File: src/rtl/ppe_pkt_pkg.sv
// Shared router packet definitions for the PPE receive path: field
// positions, opcodes, default widths and the weight-row FSM states.
package ppe_pkt_pkg;

  localparam int PKT_WIDTH    = 33;
  localparam int WEIGHT_WIDTH = 8;
  localparam int ROW_LEN      = 5;

  // Packet layout: {addr[32:29], opcode[28:25], data[24:0]}
  localparam int ADDR_HI   = 32;
  localparam int ADDR_LO   = 29;
  localparam int OPCODE_HI = 28;
  localparam int OPCODE_LO = 25;
  localparam int DATA_HI   = 24;
  localparam int DATA_LO   = 0;

  localparam logic [3:0] OP_WEIGHT        = 4'd0;
  localparam logic [3:0] OP_TIMESTEP_DONE = 4'd15;

  // Router address of the ifmap memory.
  localparam logic [3:0] IMEM_ID = 4'd11;

  // Weight-row reassembly states.
  typedef enum logic [1:0] {
    WAIT_LO = 2'd0,
    WAIT_HI = 2'd1,
    LOADED  = 2'd2
  } rx_state_e;

endpackage

File: src/rtl/ppe_byp_buf.sv
// One-entry valid/ready register that forwards non-weight packets to the
// PPE ifmap/control logic. A new entry may be loaded on the same edge the
// old one is consumed, so back-to-back packets stream at full rate.
module ppe_byp_buf #(
  parameter int WIDTH = 33
) (
  input  logic             clk,
  input  logic             rst,
  input  logic             in_valid,
  output logic             in_ready,
  input  logic [WIDTH-1:0] in_data,
  output logic             out_valid,
  input  logic             out_ready,
  output logic [WIDTH-1:0] out_data
);

  logic             valid_q;
  logic [WIDTH-1:0] data_q;

  assign in_ready  = !valid_q || out_ready;
  assign out_valid = valid_q;
  assign out_data  = data_q;

  // Entry register: load on push, empty on pop, hold while stalled.
  // NOTE: sequential state uses non-blocking assignments so every register
  // samples pre-edge values regardless of block ordering.
  always_ff @(posedge clk or posedge rst) begin
    if (rst) begin
      valid_q <= 1'b0;
      data_q  <= '0;
    end else if (in_valid && in_ready) begin
      valid_q <= 1'b1;
      data_q  <= in_data;
    end else if (out_ready) begin
      valid_q <= 1'b0;
    end
  end

endmodule

File: src/rtl/ppe_weight_rx.sv
// PPE weight receive stage: reassembles a 5-weight filter row from two
// OP_WEIGHT packets (w0..w2, then w3..w4) and forwards every other packet
// through a one-entry bypass buffer.
// Optional build macro PPE_WEIGHT_RX_ADDR_CHECK_EN: drop packets whose
// address differs from PE_ID and pulse err_misroute for one cycle.
module ppe_weight_rx #(
  parameter int PE_ID        = 5,
  parameter int WEIGHT_WIDTH = 8,
  parameter int ROW_LEN      = 5,
  parameter int PKT_WIDTH    = 33
) (
  input  logic                            clk,
  input  logic                            rst,
  input  logic                            pkt_valid,
  output logic                            pkt_ready,
  input  logic [PKT_WIDTH-1:0]            pkt_data,
  output logic [ROW_LEN*WEIGHT_WIDTH-1:0] weights_out,
  output logic                            weights_ready,
  output logic [7:0]                      row_loads,
  output logic                            byp_valid,
  input  logic                            byp_ready,
  output logic [PKT_WIDTH-1:0]            byp_data,
  output logic                            err_misroute
);

  import ppe_pkt_pkg::*;

  // The LO packet carries three weights, the HI packet the remainder.
  localparam int LO_BITS = 3 * WEIGHT_WIDTH;
  localparam int HI_BITS = (ROW_LEN - 3) * WEIGHT_WIDTH;

`ifdef PPE_WEIGHT_RX_ADDR_CHECK_EN
  localparam bit ADDR_CHECK = 1'b1;
`else
  localparam bit ADDR_CHECK = 1'b0;
`endif

  rx_state_e                       state_q, state_d;
  logic [ROW_LEN*WEIGHT_WIDTH-1:0] weights_q;
  logic [7:0]                      row_loads_q;
  logic                            is_weight;
  logic                            accept;
  logic                            misroute;
  logic                            wt_accept;
  logic                            byp_push;
  logic                            byp_in_ready;
  logic                            lo_wr;
  logic                            hi_wr;

  assign is_weight = (pkt_data[OPCODE_HI:OPCODE_LO] == OP_WEIGHT);

  // Weight packets never block; others wait for room in the bypass entry.
  assign pkt_ready = is_weight || byp_in_ready;
  assign accept    = pkt_valid && pkt_ready;

  // Misaddressed packets are consumed but have no other effect.
  assign misroute  = ADDR_CHECK && accept &&
                     (pkt_data[ADDR_HI:ADDR_LO] != 4'(PE_ID));
  assign wt_accept = accept && !misroute && is_weight;
  assign byp_push  = accept && !misroute && !is_weight;

  // State register for row reassembly.
  always_ff @(posedge clk or posedge rst) begin
    if (rst) state_q <= WAIT_LO;
    else     state_q <= state_d;
  end

  // Next state and weight-half write strobes.
  // NOTE: every signal driven here gets a default first so no path
  // leaves it unassigned and infers a latch.
  always_comb begin
    state_d = state_q;
    lo_wr   = 1'b0;
    hi_wr   = 1'b0;
    case (state_q)
      WAIT_LO: if (wt_accept) begin lo_wr = 1'b1; state_d = WAIT_HI; end
      WAIT_HI: if (wt_accept) begin hi_wr = 1'b1; state_d = LOADED;  end
      LOADED:  if (wt_accept) begin lo_wr = 1'b1; state_d = WAIT_HI; end
      default: state_d = WAIT_LO;
    endcase
  end

  // Weight row register and completed-row counter.
  // NOTE: the row register is reset because it is a visible output
  // required to read zero after reset, not because storage needs it.
  always_ff @(posedge clk or posedge rst) begin
    if (rst) begin
      weights_q   <= '0;
      row_loads_q <= '0;
    end else begin
      if (lo_wr) weights_q[LO_BITS-1:0] <= pkt_data[LO_BITS-1:0];
      if (hi_wr) begin
        weights_q[LO_BITS +: HI_BITS] <= pkt_data[HI_BITS-1:0];
        row_loads_q                   <= row_loads_q + 8'd1;
      end
    end
  end

  assign weights_out   = weights_q;
  assign weights_ready = (state_q == LOADED);
  assign row_loads     = row_loads_q;

  ppe_byp_buf #(
    .WIDTH (PKT_WIDTH)
  ) u_byp_buf (
    .clk       (clk),
    .rst       (rst),
    .in_valid  (byp_push),
    .in_ready  (byp_in_ready),
    .in_data   (pkt_data),
    .out_valid (byp_valid),
    .out_ready (byp_ready),
    .out_data  (byp_data)
  );

`ifdef PPE_WEIGHT_RX_ADDR_CHECK_EN
  logic err_q;

  // One-cycle error pulse following each dropped misaddressed packet.
  always_ff @(posedge clk or posedge rst) begin
    if (rst) err_q <= 1'b0;
    else     err_q <= misroute;
  end

  assign err_misroute = err_q;
`else
  assign err_misroute = 1'b0;
`endif

endmodule
File: config.mk
export PLATFORM = ihp-sg13g2
export DESIGN_NAME = ppe_weight_rx
export DESIGN_NICKNAME = d
export VERILOG_FILES = /design/src/rtl/ppe_pkt_pkg.sv /design/src/rtl/ppe_byp_buf.sv /design/src/rtl/ppe_weight_rx.sv
export SDC_FILE = /design/constraint.sdc
export NUM_CORES = 1
export LEC_CHECK = 0
export BUFFER_PORTS_ARGS = -buffer_cell sg13g2_buf_2
export CORE_MARGIN = 30
export CORE_UTILIZATION = 30
export DETAILED_ROUTE_END_ITERATION = 8
export PLACE_DENSITY_LB_ADDON = 0.12
export SLEW_MARGIN = 20
export SYNTH_ARGS = -nofsm -noshare
export SYNTH_HDL_FRONTEND = slang
export SYNTH_SLANG_ARGS = --single-unit
File: constraint.sdc
create_clock -name clk -period 1.89 [get_ports clk]
set_clock_uncertainty 0.15 [all_clocks]
set_input_delay 0.189 -clock clk [delete_from_list [all_inputs] [get_ports clk]]
set_output_delay 0.189 -clock clk [all_outputs]
set_load 0.01 [all_outputs]
Yosys cells after proc, flatten, opt, wreduce, memory -nomap -nowiden:

Cells that the tools add are included.

* flip-flop bits (word level): 84
* input port bits: 37
* output and inout bits: 85
* word-level logic and storage cells: 32

* $add $sub $neg: 1
* eq/ne operators: 4
* multiplexer cells: 8
* reduce and logical (&&, ||, !) cells: 13

Operator list (number)
* $add 8x1->8 const B: 1
* $mux 1: 5
* $logic_and 1x1->1: 4
* $logic_not 4->1: 1
* $mux 2: 2
* $pmux 2 s2: 1
* $eq 2x1->1 const B: 1
* $eq 2x2->1 const B: 1
* $logic_not 1->1: 2
* $logic_not 2->1: 1
* $logic_or 1x1->1: 2
* $ne 2x1->1 const B: 1
* $ne 2x2->1 const B: 1
* $reduce_and 2->1: 1
* $reduce_bool 2->1: 1
* $reduce_or 2->1: 1

Logic depth before layout (Yosys ltp):

Gate-level depths: netlist of the first run.

* word-level depth: 7
* mapped depth: 6
* mapped depth without buffers: 3

Hierarchy:

A second synthesis of the first run with hierarchy kept.

* cells, all modules: 206
* area total of the unflattened synthesis: 6043.8 um^2

By module, submodules not included
* ppe_weight_rx: instances 1, cells an instance 132, area an instance 3663.3 um^2, sequential area each 2449.4 um^2
* ppe_byp_buf: instances 1, cells an instance 74, area an instance 2380.5 um^2, sequential area each 1665.6 um^2

Worst setup path after synthesis of the first run:

OpenSTA, ideal clock, no wires.

* path type: input to register
* start point: input pkt_data[28]
* end point: register u_byp_buf.data_q[0], in the netlist u_byp_buf.out_data[0]
* library setup time: 122 ps
* data arrival time: 855 ps
* data required time: 1618 ps
* slack: 763 ps
* stages on the path: 5
* cell sequence: or4_2 -> nand3_1 -> buf_8 -> buf_16 -> mux2_1

* cells in the longest elaborated chain, start to end: 5
* elaborated cells between the ends (all ways): 6

RTL lines
* from (decl): RTL line ppe_weight_rx.sv:16 `input logic [PKT_WIDTH-1:0] pkt_data,`
* $logic_not 4->1 *: RTL line ppe_weight_rx.sv:50 `assign is_weight = (pkt_data[OPCODE_HI:OPCODE_LO] == OP_WEIGHT);`
* $logic_or 1x1->1: RTL line ppe_weight_rx.sv:53 `assign pkt_ready = is_weight || byp_in_ready;`
* $logic_and 1x1->1: RTL line ppe_weight_rx.sv:54 `assign accept = pkt_valid && pkt_ready;`
* $logic_and 1x1->1 *: RTL line ppe_weight_rx.sv:60 `assign byp_push = accept && !misroute && !is_weight;`
* $logic_and 1x1->1 *: RTL line ppe_byp_buf.sv:31 `end else if (in_valid && in_ready) begin`
* to (signal assigned): RTL line ppe_byp_buf.sv:33 `data_q <= in_data;`
* to (decl): RTL line ppe_byp_buf.sv:18 `logic [WIDTH-1:0] data_q;`

Mark *: on every way between the ends. The rest lies on a longest branch, timed or not.
A chain may end at the register's enable or synchronous reset.

Worst setup path in the final report of the first run:

* start point: input pkt_data[28]
* end point: output pkt_ready

* cells in the longest elaborated chain, start to end: 2

RTL lines
* $logic_not 4->1: RTL line ppe_weight_rx.sv:50
* $logic_or 1x1->1: RTL line ppe_weight_rx.sv:53
* to (decl): RTL line ppe_weight_rx.sv:15 `output logic pkt_ready,`

No other way between the ends.

==> impl_summary.txt, run 1 <==
----------------------------------------------------
[Drt]
  Antenna violation net count after detailed routing ... 0
  Final routed wire length divided by cell count ... 34.6 um
  WL final ... 14300 um
  Overall via count from detail_route ... 2173
  Number of remaining DRC errors ... 0
  Routed via count divided by cell count ... 5.25
  Iteration count of the initial detailed-routing pass ... 4
  DRC violation total after the first TritonRoute iteration ... 58

[Die]
  Tap cell count ... 0
  Die Wd ... 204 um
  Starting utilization of the core area ... 30.2%
  Top Ports ... 122
  Core area ... 0.0207 mm^2
  Total Die Area ... 0.0417 mm^2
  FP Rows ... 38
  Die height ... 204 um

[STA]
  Period Utilization, post-route ... 86.8%
  Worst Setup Slack, final ... 0.249 ns
  Relative max-transition margin ... 87.9%
  Number of setup violations in the final report ... 0
  Post-route setup TNS ... 0 ns
  F_max ... 0.609 GHz
  Pins over their fanout limit ... 1
  Slew at the pin closest to its max-slew limit ... 0.303 ns
  Max Transition Viols Final ... 0
  Final Hold Slack ... 0.0335 ns
  Final count of hold timing violations ... 0
  Time the worst path needs with I/O delays and setup ... 1.64 ns
  RSZ-0062 raised after global routing ... no

[Clock network]
  Resized Gates After CTS ... 0
  Insertion delay to the later sink of the worst-skew pair ... 0.29 ns
  Clk root buf ... sg13g2_buf_8
  Number of buffers created by CTS ... 17
  Clock slew at the register clock pins of the worst setup and hold paths ... 0.03 ns
  Maximum level of the CTS H-tree ... 4
  Clock tree from TritonCTS ... built
  Clock sink count ... 84
  Maximum buffer depth of the clock tree ... 2

[Worst setup path]
  Signal arrival time at the worst endpoint ... 1.30 ns
  Critical path type ... in -> out
  Critical path required time ... 1.55 ns
  Worst Setup End Kind ... output pin
  Largest fanout on the critical path ... 8
  Startpoint kind of the worst setup timing path ... input port
  Setup slack, reg-to-reg ... 0.64 ns

[Layout]
  Register Area ... 0.00412 mm^2
  Area added between synthesis and finish ... 38.6%
  Ant. Diodes ... 0
  Fraction of layout instances using a drive strength above 1 ... 36.2%
  Most common cell after layout, fill and taps aside ... sg13g2_buf_2
  Number of nets in the layout ... 441
  Commonest cells after routing, fill and taps aside ... 121 x sg13g2_buf_2, 84 x sg13g2_dfrbpq_1, 70 x sg13g2_mux2_1, 36 x sg13g2_dlygate4sd3_1, 30 x sg13g2_buf_1
  Area taken by multi-input logic gates ... 0.00176 mm^2
  Post-layout utilization of the core ... 41.8%
  Number of filler cells placed in the layout ... 1216

[Run status]
  Result of the run ... complete, but fails checks
  Violations in the final reports ... fanout limit

[Place]
  Place WS ... 0.380 ns
  # port buffers ... 120
  HPWL after detailed placement ... 11400 um
  Global placement routability congestion ... 0.535

[Power]
  Total chip power ... 5880 uW
  Leakage power of the design ... 0.827 uW
  Power density relative to cell area ... 680 mW/mm^2
  Worst VDD drop ... 5.55 mV

[Worst hold path]
  Worst hold path class ... in -> reg

[GRT]
  Maximum number of pins on one net before global-route repair ... 17
  Wire length of the first global-routing pass ... 20800 um
  Overall routing resource usage ... 4.75%
  Number of antenna violations at the first check in global routing ... 0
  Vias in the first global route ... 2584
  Overflow left after global routing ... 0

[Flow run]
  Maximum capacitance violations ... 0

[Synth]
  Sequential-to-total area share from yosys stat ... 65.9%
  Flop and latch count out of synthesis ... 84
  Average instance area after synthesis ... 29.9 um^2
  Area of the mapped netlist ... 0.00624 mm^2
  Synthesized Nets ... 246
  Total of warnings raised by yosys ... 1
  Number of distinct standard cells referenced by the synthesized netlist ... 22
  Cells after Synth ... 209

----------------------------------------------------
## cell families after synthesis
kind of cell,after synthesis,share of synthesized area (%)
buffers and inverters,17,5.81
multiplexers,73,21.3
AO/OA/AOI/OAI,3,0.436
XOR/XNOR,8,1.86
AND/OR/NAND/NOR,23,4.56
flip-flops,84,65.9
other,1,0.116
## timing repair
| action | in CTS | in global routing |
|---|---|---|
| setup endpoints to repair | 0 | 0 |
| setup buffers | 0 | 0 |
| hold buffers | 36 | 0 |
| hold endpoints to repair | 75 | 0 |
## worst paths after layout
check,to,cells past startpoint,from
worst min register to register,row_loads[7],1,row_loads[7]
worst min-delay path,row_loads[0],4,pkt_valid
worst max-delay path,pkt_ready,6,pkt_data[28]
worst max register to register,u_byp_buf.out_data[16],5,u_byp_buf.out_valid
max in group asynchronous,weights_out[5],5,rst
min in group asynchronous,weights_out[9],3,rst
## Yosys cell counts
cell type | number | area (um^2)
sg13g2_nor3_1 | 3 | 27.2
sg13g2_nand2_1 | 3 | 21.8
sg13g2_mux2_1 | 70 | 1270
sg13g2_buf_4 | 2 | 29.0
sg13g2_buf_8 | 5 | 118
sg13g2_nor4_2 | 5 | 109
sg13g2_mux2_2 | 3 | 59.9
sg13g2_buf_1 | 1 | 7.26
sg13g2_inv_1 | 5 | 27.2
sg13g2_or4_2 | 1 | 16.3
sg13g2_o21ai_1 | 3 | 27.2
sg13g2_xor2_1 | 5 | 72.6
sg13g2_nor2_2 | 1 | 10.9
sg13g2_nand4_1 | 1 | 10.9
sg13g2_nand3b_1 | 2 | 25.4
sg13g2_buf_16 | 4 | 181
sg13g2_nand3_1 | 2 | 18.1
sg13g2_nor2b_1 | 2 | 18.1
sg13g2_xnor2_1 | 3 | 43.5
sg13g2_tielo | 1 | 7.26
sg13g2_dfrbpq_1 | 84 | 4120
sg13g2_nand2b_1 | 3 | 27.2
## cell type report
class	count	share of cell area, %
clock buffers	17	8.66
flip-flops and latches	84	47.6
multi-input cells	107	20.3
inverters	5	0.336
repair buffers	188	22.3
tie cells	1	0.0839
clock inverters	12	0.755
## per-layer routing
layer   vias to the layer above  GRT usage, %  routed length, um
Metal1                     1197             -                  -
Metal2                      974          12.0               8000
Metal3                        2          7.52               6330
Metal4                        0             0                  8
Metal5                        -             0                  0
## metrics by stage
stage,std cells,instance area (um^2)
floorplan,209,6250
global placement,349,7250
detailed placement,349,7250
CTS,414,8650
global route,414,8650
finish,414,8650
## worst max-delay path: stages
cell,delay (ns)
sg13g2_dlygate4sd3_1,0.36
sg13g2_buf_2,0.09
sg13g2_or4_2,0.30
sg13g2_buf_1,0.19
sg13g2_nand2b_1,0.08
sg13g2_buf_2,0.10
## power breakdown
group,internal (uW),total [uW],switching (uW)
Sequential,2970,3130,154
Clock,1280,1880,591
Combinational,507,880,373
## state kept, by name, summed over array words and instances, names as in the netlist
| name | count |
|---|---|
| weights_out | 40 |
| u_byp_buf.out_data | 33 |
| row_loads | 8 |
| state_q | 2 |
| u_byp_buf.out_valid | 1 |
Note: power is estimated with default switching activity, not from simulation.
==> inputs of run 2 (changes only) <==
--- a/config.mk
+++ b/config.mk
@@ -9,7 +9,6 @@
 export CORE_MARGIN = 30
 export CORE_UTILIZATION = 30
 export DETAILED_ROUTE_END_ITERATION = 8
-export PLACE_DENSITY_LB_ADDON = 0.12
 export SLEW_MARGIN = 20
 export SYNTH_ARGS = -nofsm -noshare
 export SYNTH_HDL_FRONTEND = slang
==> impl_summary.txt, run 2 (synthesis gave the netlist of run 1 again) <==
----------------------------------------------------
[Clock network]
  Clock tree from TritonCTS ... built
  Clock slew at the register clock pins of the worst setup and hold paths ... 0.03 ns (about the same)
  Maximum level of the CTS H-tree ... 4 (unchanged)
  Clock sink count ... 84 (unchanged)
  Insertion delay to the later sink of the worst-skew pair ... 0.30 ns (about the same)
  Maximum buffer depth of the clock tree ... 2 (unchanged)
  Clk root buf ... sg13g2_buf_8
  Number of buffers created by CTS ... 17 (unchanged)

[Die]
  Starting utilization of the core area ... 30.2% (unchanged)
  Core area ... 0.0207 mm^2 (unchanged)
  Top Ports ... 122 (unchanged)
  FP Rows ... 38 (unchanged)
  Die Wd ... 204 um (unchanged)
  Tap cell count ... 0 (unchanged)
  Total Die Area ... 0.0417 mm^2 (unchanged)
  Die height ... 204 um (unchanged)

[Power]
  Power density relative to cell area ... 680 mW/mm^2 (about the same)
  Leakage power of the design ... 0.827 uW (about the same)
  Worst VDD drop ... 4.70 mV (-15%)

[Drt]
  Antenna violation net count after detailed routing ... 0 (unchanged)
  Routed via count divided by cell count ... 5.35 (+1.9%)
  Iteration count of the initial detailed-routing pass ... 4 (unchanged)
  Final routed wire length divided by cell count ... 34.6 um (about the same)
  Total routed wire length on the Metal2 layer ... 8310 um (+3.8%)
  Detailed-routed wire length on Metal4 ... 78 um (+880%)
  Top metal layer carrying routed signals ... Metal4
  Number of remaining DRC errors ... 0 (unchanged)
  Overall via count from detail_route ... 2215 (+1.9%)
  WL final ... 14300 um (about the same)
  Detail Route Metal3 WL ... 5950 um (-6.1%)
  DRC violation total after the first TritonRoute iteration ... 68 (+17%)

[STA]
  Post-route setup TNS ... 0 ns (unchanged)
  Final Hold Slack ... 0.0178 ns (-0.0157 ns)
  Time the worst path needs with I/O delays and setup ... 1.64 ns (-0.00329 ns)
  Number of setup violations in the final report ... 0 (unchanged)
  Final count of hold timing violations ... 0 (unchanged)
  Relative max-transition margin ... 84.2% (-3.7 points)
  Pins over their fanout limit ... 1 (unchanged)
  Slew at the pin closest to its max-slew limit ... 0.397 ns (+0.0937 ns)
  RSZ-0062 raised after global routing ... no
  Max Transition Viols Final ... 0 (unchanged)
  Period Utilization, post-route ... 86.6% (-0.17 points)
  F_max ... 0.611 GHz (+0.20%)

[Worst setup path]
  Cell depth of the worst setup path ... 6 (unchanged)
  Startpoint kind of the worst setup timing path ... input port
  Endpoint of the worst register-to-register path ... u_byp_buf.out_data[5]
  Longest individual stage delay on the worst path ... 0.36 ns (about the same)
  Cell breakdown of the critical path ... dlygate4sd3_1 -> buf_2 -> or4_2 -> buf_1 -> nand2b_1 -> buf_2
  Signal arrival time at the worst endpoint ... 1.30 ns (about the same)
  Critical path's top delay family ... buffers and inverters
  Reg-to-reg startpoint ... u_byp_buf.out_valid
  Most frequent CP cell ... sg13g2_buf_2
  Register-to-Register Path Depth ... 5 (unchanged)
  Bufs and invs on worst path ... 4 (unchanged)
  Worst Setup End Kind ... output pin
  Setup slack, reg-to-reg ... 0.55 ns (-0.09 ns)
  Max stage delay cell, worst path ... sg13g2_dlygate4sd3_1
  Largest fanout on the critical path ... 8 (unchanged)
  Critical path type ... in -> out
  Critical path required time ... 1.55 ns (about the same)

[Place]
  # port buffers ... 120 (unchanged)
  Global placement routability congestion ... 0.534 (-0.34%)
  HPWL after detailed placement ... 11300 um (-1.3%)
  Post-DP Area ... 0.00726 mm^2 (+0.18%)

[Layout]
  Fraction of layout instances using a drive strength above 1 ... 37.2% (+0.97 points)
  Most common cell after layout, fill and taps aside ... sg13g2_buf_2
  Number of nets in the layout ... 441 (unchanged)
  Ant. Diodes ... 0 (unchanged)
  Number of filler cells placed in the layout ... 1208 (-0.66%)
  Area added between synthesis and finish ... 38.8%
  Flip-flop count of the largest register after layout ... 40 (unchanged)
  Cell area after layout ... 0.00866 mm^2 (+0.15%)
  Post-layout utilization of the core ... 41.9% (+0.061 points)
  Commonest cells after routing, fill and taps aside ... 124 x sg13g2_buf_2, 84 x sg13g2_dfrbpq_1, 70 x sg13g2_mux2_1, 36 x sg13g2_dlygate4sd3_1, 26 x sg13g2_buf_1

[GRT]
  Overall routing resource usage ... 4.73% (-0.023 points)
  Overflow left after global routing ... 0 (unchanged)
  Maximum number of pins on one net before global-route repair ... 17 (unchanged)
  Wire length of the first global-routing pass ... 21000 um (+0.90%)
  Number of antenna violations at the first check in global routing ... 0 (unchanged)
  Vias in the first global route ... 2623 (+1.5%)

[Flow run]
  Maximum capacitance violations ... 0 (unchanged)

[Run status]
  Result of the run ... complete, but fails checks
  Violations in the final reports ... fanout limit

[Worst hold path]
  Worst hold path class ... in -> async

----------------------------------------------------
==> run 2: cell count changes in the layout (fill, tap and decap cells not counted) <==
cell,delta
sg13g2_buf_2,+3
sg13g2_buf_4,+1
sg13g2_buf_1,-4
==> run 2: layout make-up <==
cell class                 instances  area (um^2)  share of cell area [%]
sequential                        84         4120                    47.5
timing repair buffer             188         1940                    22.4
multi-input combinational        107         1760                    20.3
clock buffer                      17          749                    8.65
clock inverter                    12         65.3                   0.754
inverter                           5         29.0                   0.335
tie                                1         7.26                  0.0838
==> run 2: timing repair <==
item / 4_1_cts / 5_1_grt
hold buffers: 36 / 0
setup buffers: 0 / 0
resized for setup: 0 / 0
endpoints found under the hold margin: 74 / 0
==> run 2: report_power, final <==
group / internal (uW) / total, uW / switching, uW
clock network: 1280 / 1870 / 582
logic: 509 / 893 / 384
registers: 2970 / 3130 / 154
total: 4770 / 5890 / 1120
==> run 2: per-stage QoR <==
| step | setup WS (ns) | std cells | total power [uW] |
|---|---|---|---|
| 2_1_floorplan | 0.611 | 209 | 3540 |
| 3_3_place_gp | 0.343 | 349 | 4010 |
| 3_5_place_dp | 0.334 | 349 | 4020 |
| 4_1_cts | 0.250 | 414 | 5960 |
| 5_1_grt | 0.136 | 414 | 6120 |
| 6_report | 0.253 | 414 | 5890 |
==> run 2: worst max-delay path by stage <==
stage	startpoint	endpoint	slack [ns]
after floorplan	rst	row_loads[0]	0.61
after global placement	pkt_data[28]	weights_out[18]	0.34
after detailed placement	pkt_data[28]	weights_out[23]	0.33
after CTS	pkt_data[28]	pkt_ready	0.25
after global routing	pkt_data[28]	weights_out[16]	0.14
final	pkt_data[28]	pkt_ready	0.25
==> run 2: routing by layer <==
| layer | vias up | track usage, % |
|---|---|---|
| Metal1 | 1196 | - |
| Metal4 | 0 | 0 |
| Metal5 | - | 0 |
| Metal3 | 6 | 7.23 |
| Metal2 | 1013 | 12.2 |
==> inputs of run 3 (changes only) <==
--- a/config.mk
+++ b/config.mk
@@ -6,6 +6,7 @@
 export NUM_CORES = 1
 export LEC_CHECK = 0
 export BUFFER_PORTS_ARGS = -buffer_cell sg13g2_buf_2
+export CAP_MARGIN = 20
 export CORE_MARGIN = 30
 export CORE_UTILIZATION = 30
 export DETAILED_ROUTE_END_ITERATION = 8
==> constraint.sdc (replaced) <==
create_clock -name clk -period 1.74 [get_ports clk]
set_clock_uncertainty 0.15 [all_clocks]
set_input_delay 0.174 -clock clk [delete_from_list [all_inputs] [get_ports clk]]
set_output_delay 0.174 -clock clk [all_outputs]
set_load 0.01 [all_outputs]
==> impl_summary.txt, run 3 (synthesis gave the netlist of run 1 again) <==
----------------------------------------------------
[Worst setup path]
  Startpoint kind of the worst setup timing path ... input port
  Critical path required time ... 1.76 ns (+0.21 ns)
  Longest individual stage delay on the worst path ... 0.37 ns (about the same)
  Most frequent CP cell ... sg13g2_buf_2
  Cell breakdown of the critical path ... dlygate4sd3_1 -> buf_2 -> nor4_2 -> nand3b_1 -> buf_2 -> buf_1 -> mux2_1
  Critical path type ... in -> reg
  Worst Setup End Kind ... register
  Largest fanout on the critical path ... 8 (unchanged)
  Signal arrival time at the worst endpoint ... 1.56 ns (+0.26 ns)
  Critical path's top delay family ... buffers and inverters
  Worst setup startpoint ... pkt_data[27]
  Reg-to-reg startpoint ... u_byp_buf.out_valid
  Max stage delay cell, worst path ... sg13g2_dlygate4sd3_1
  Bufs and invs on worst path ... 4 (unchanged)

[STA]
  Final count of hold timing violations ... 0 (unchanged)
  Pins over their fanout limit ... 1 (unchanged)
  Number of setup violations in the final report ... 0 (unchanged)
  Period Utilization, post-route ... 88.6%
  Post-route setup TNS ... 0 ns (unchanged)
  Slew at the pin closest to its max-slew limit ... 0.296 ns (-0.100 ns)
  Relative max-transition margin ... 88.2% (+4.0 points)
  Final Hold Slack ... 0.0127 ns (-0.00512 ns)
  Max Transition Viols Final ... 0 (unchanged)
  Time the worst path needs with I/O delays and setup ... 1.54 ns
  F_max ... 0.649 GHz
  RSZ-0062 raised after global routing ... no

[Layout]
  Post-layout utilization of the core ... 41.6% (-0.29 points)
  Number of nets in the layout ... 435 (-1.4%)
  Most common cell after layout, fill and taps aside ... sg13g2_buf_2
  Number of filler cells placed in the layout ... 1221 (+1.1%)
  Cell area after layout ... 0.00860 mm^2 (-0.69%)
  Ant. Diodes ... 0 (unchanged)
  Layout Cells excl Fill ... 408 (-1.4%)
  Commonest cells after routing, fill and taps aside ... 129 x sg13g2_buf_2, 84 x sg13g2_dfrbpq_1, 70 x sg13g2_mux2_1, 35 x sg13g2_dlygate4sd3_1, 17 x sg13g2_buf_1
  Fraction of layout instances using a drive strength above 1 ... 38.7% (+1.5 points)
  Flip-flop count of the largest register after layout ... 40 (unchanged)
  Area added between synthesis and finish ... 37.8%

[GRT]
  Maximum number of pins on one net before global-route repair ... 17 (unchanged)
  Overflow left after global routing ... 0 (unchanged)
  Overall routing resource usage ... 4.67% (-0.056 points)
  Vias in the first global route ... 2555 (-2.6%)
  Wire length of the first global-routing pass ... 20900 um (-0.62%)
  Number of antenna violations at the first check in global routing ... 0 (unchanged)

[Place]
  # port buffers ... 120 (unchanged)
  Post-DP Area ... 0.00722 mm^2 (-0.60%)
  Cell count after placement ... 344 (-1.4%)
  Global placement routability congestion ... 0.535 (+0.22%)
  HPWL after detailed placement ... 11200 um (-1.1%)

[Drt]
  Final routed wire length divided by cell count ... 34.9 um (+0.90%)
  Overall via count from detail_route ... 2177 (-1.7%)
  Iteration count of the initial detailed-routing pass ... 4 (unchanged)
  WL final ... 14200 um (-0.56%)
  Routed via count divided by cell count ... 5.34 (-0.27%)
  DRC violation total after the first TritonRoute iteration ... 72 (+5.9%)
  Antenna violation net count after detailed routing ... 0 (unchanged)
  Number of remaining DRC errors ... 0 (unchanged)

[Die]
  Die Wd ... 204 um (unchanged)
  Starting utilization of the core area ... 30.2% (unchanged)
  Core area ... 0.0207 mm^2 (unchanged)
  FP Rows ... 38 (unchanged)
  Top Ports ... 122 (unchanged)
  Total Die Area ... 0.0417 mm^2 (unchanged)
  Tap cell count ... 0 (unchanged)
  Die height ... 204 um (unchanged)

[Worst hold path]
  Worst hold path class ... in -> async

[Clock network]
  Number of buffers created by CTS ... 17 (unchanged)
  Insertion delay to the later sink of the worst-skew pair ... 0.29 ns (about the same)
  Maximum buffer depth of the clock tree ... 2 (unchanged)
  Maximum level of the CTS H-tree ... 4 (unchanged)
  Number of setup buffers added after CTS ... 0 (unchanged)
  Clk root buf ... sg13g2_buf_8
  Clock sink count ... 84 (unchanged)
  Resized Gates After CTS ... 0 (unchanged)
  Clock slew at the register clock pins of the worst setup and hold paths ... 0.03 ns (about the same)
  Clock tree from TritonCTS ... built
  Number of hold buffers added after cts ... 35 (-2.8%)

[Flow run]
  Maximum capacitance violations ... 0 (unchanged)

[Power]
  Leakage power of the design ... 0.830 uW (+0.44%)
  Worst VDD drop ... 7.73 mV (+64%)
  Power density relative to cell area ... 740 mW/mm^2 (+8.9%)

[Run status]
  Violations in the final reports ... fanout limit
  Result of the run ... complete, but fails checks

----------------------------------------------------
[run 3: cell types whose count changed in the layout (fill, tap and decap cells not counted)]
cell	before	now
sg13g2_buf_1	26	17
sg13g2_buf_2	124	129
sg13g2_buf_8	2	1
sg13g2_dlygate4sd3_1	36	35
[run 3: metrics by stage]
stage                     power (uW)  setup slack (ns)
final                           6370             0.199
after global routing            6620             0.117
after CTS                       6450             0.193
after detailed placement        4360             0.274
after global placement          4340             0.288
after floorplan                 3840             0.476
[run 3: metal layers]
metal	up-vias	track usage, %	wire length, um
Metal1	1187	-	-
Metal2	988	12.2	8290
Metal3	2	7.09	5920
Metal4	0	0	40
Metal5	-	0	0
[run 3: final cells by class]
class | instances | area (um^2) | share of cell area [%]
flip-flops and latches | 84 | 4120 | 47.8
repair buffers | 182 | 1880 | 21.8
multi-input cells | 107 | 1760 | 20.4
clock buffers | 17 | 749 | 8.71
clock inverters | 12 | 65.3 | 0.759
inverters | 5 | 29.0 | 0.337
tie cells | 1 | 7.26 | 0.0844
[run 3: path summary, 6_finish.rpt]
check                                          to  slack, ns  depth (start not counted)
hold reg to reg                      row_loads[7]       0.14                          1
min in group clk                     row_loads[7]       0.14                          1
setup / recovery                  weights_out[23]       0.20                          7
setup reg to reg           u_byp_buf.out_data[16]       0.54                          5
max in group asynchronous            row_loads[5]       1.00                          4
hold / removal             u_byp_buf.out_data[32]       0.01                          2
[run 3: where the power goes]
| part | switching (uW) | internal, uW | total, uW |
|---|---|---|---|
| Sequential | 166 | 3230 | 3400 |
| Combinational | 419 | 547 | 966 |
| Clock | 611 | 1390 | 2010 |
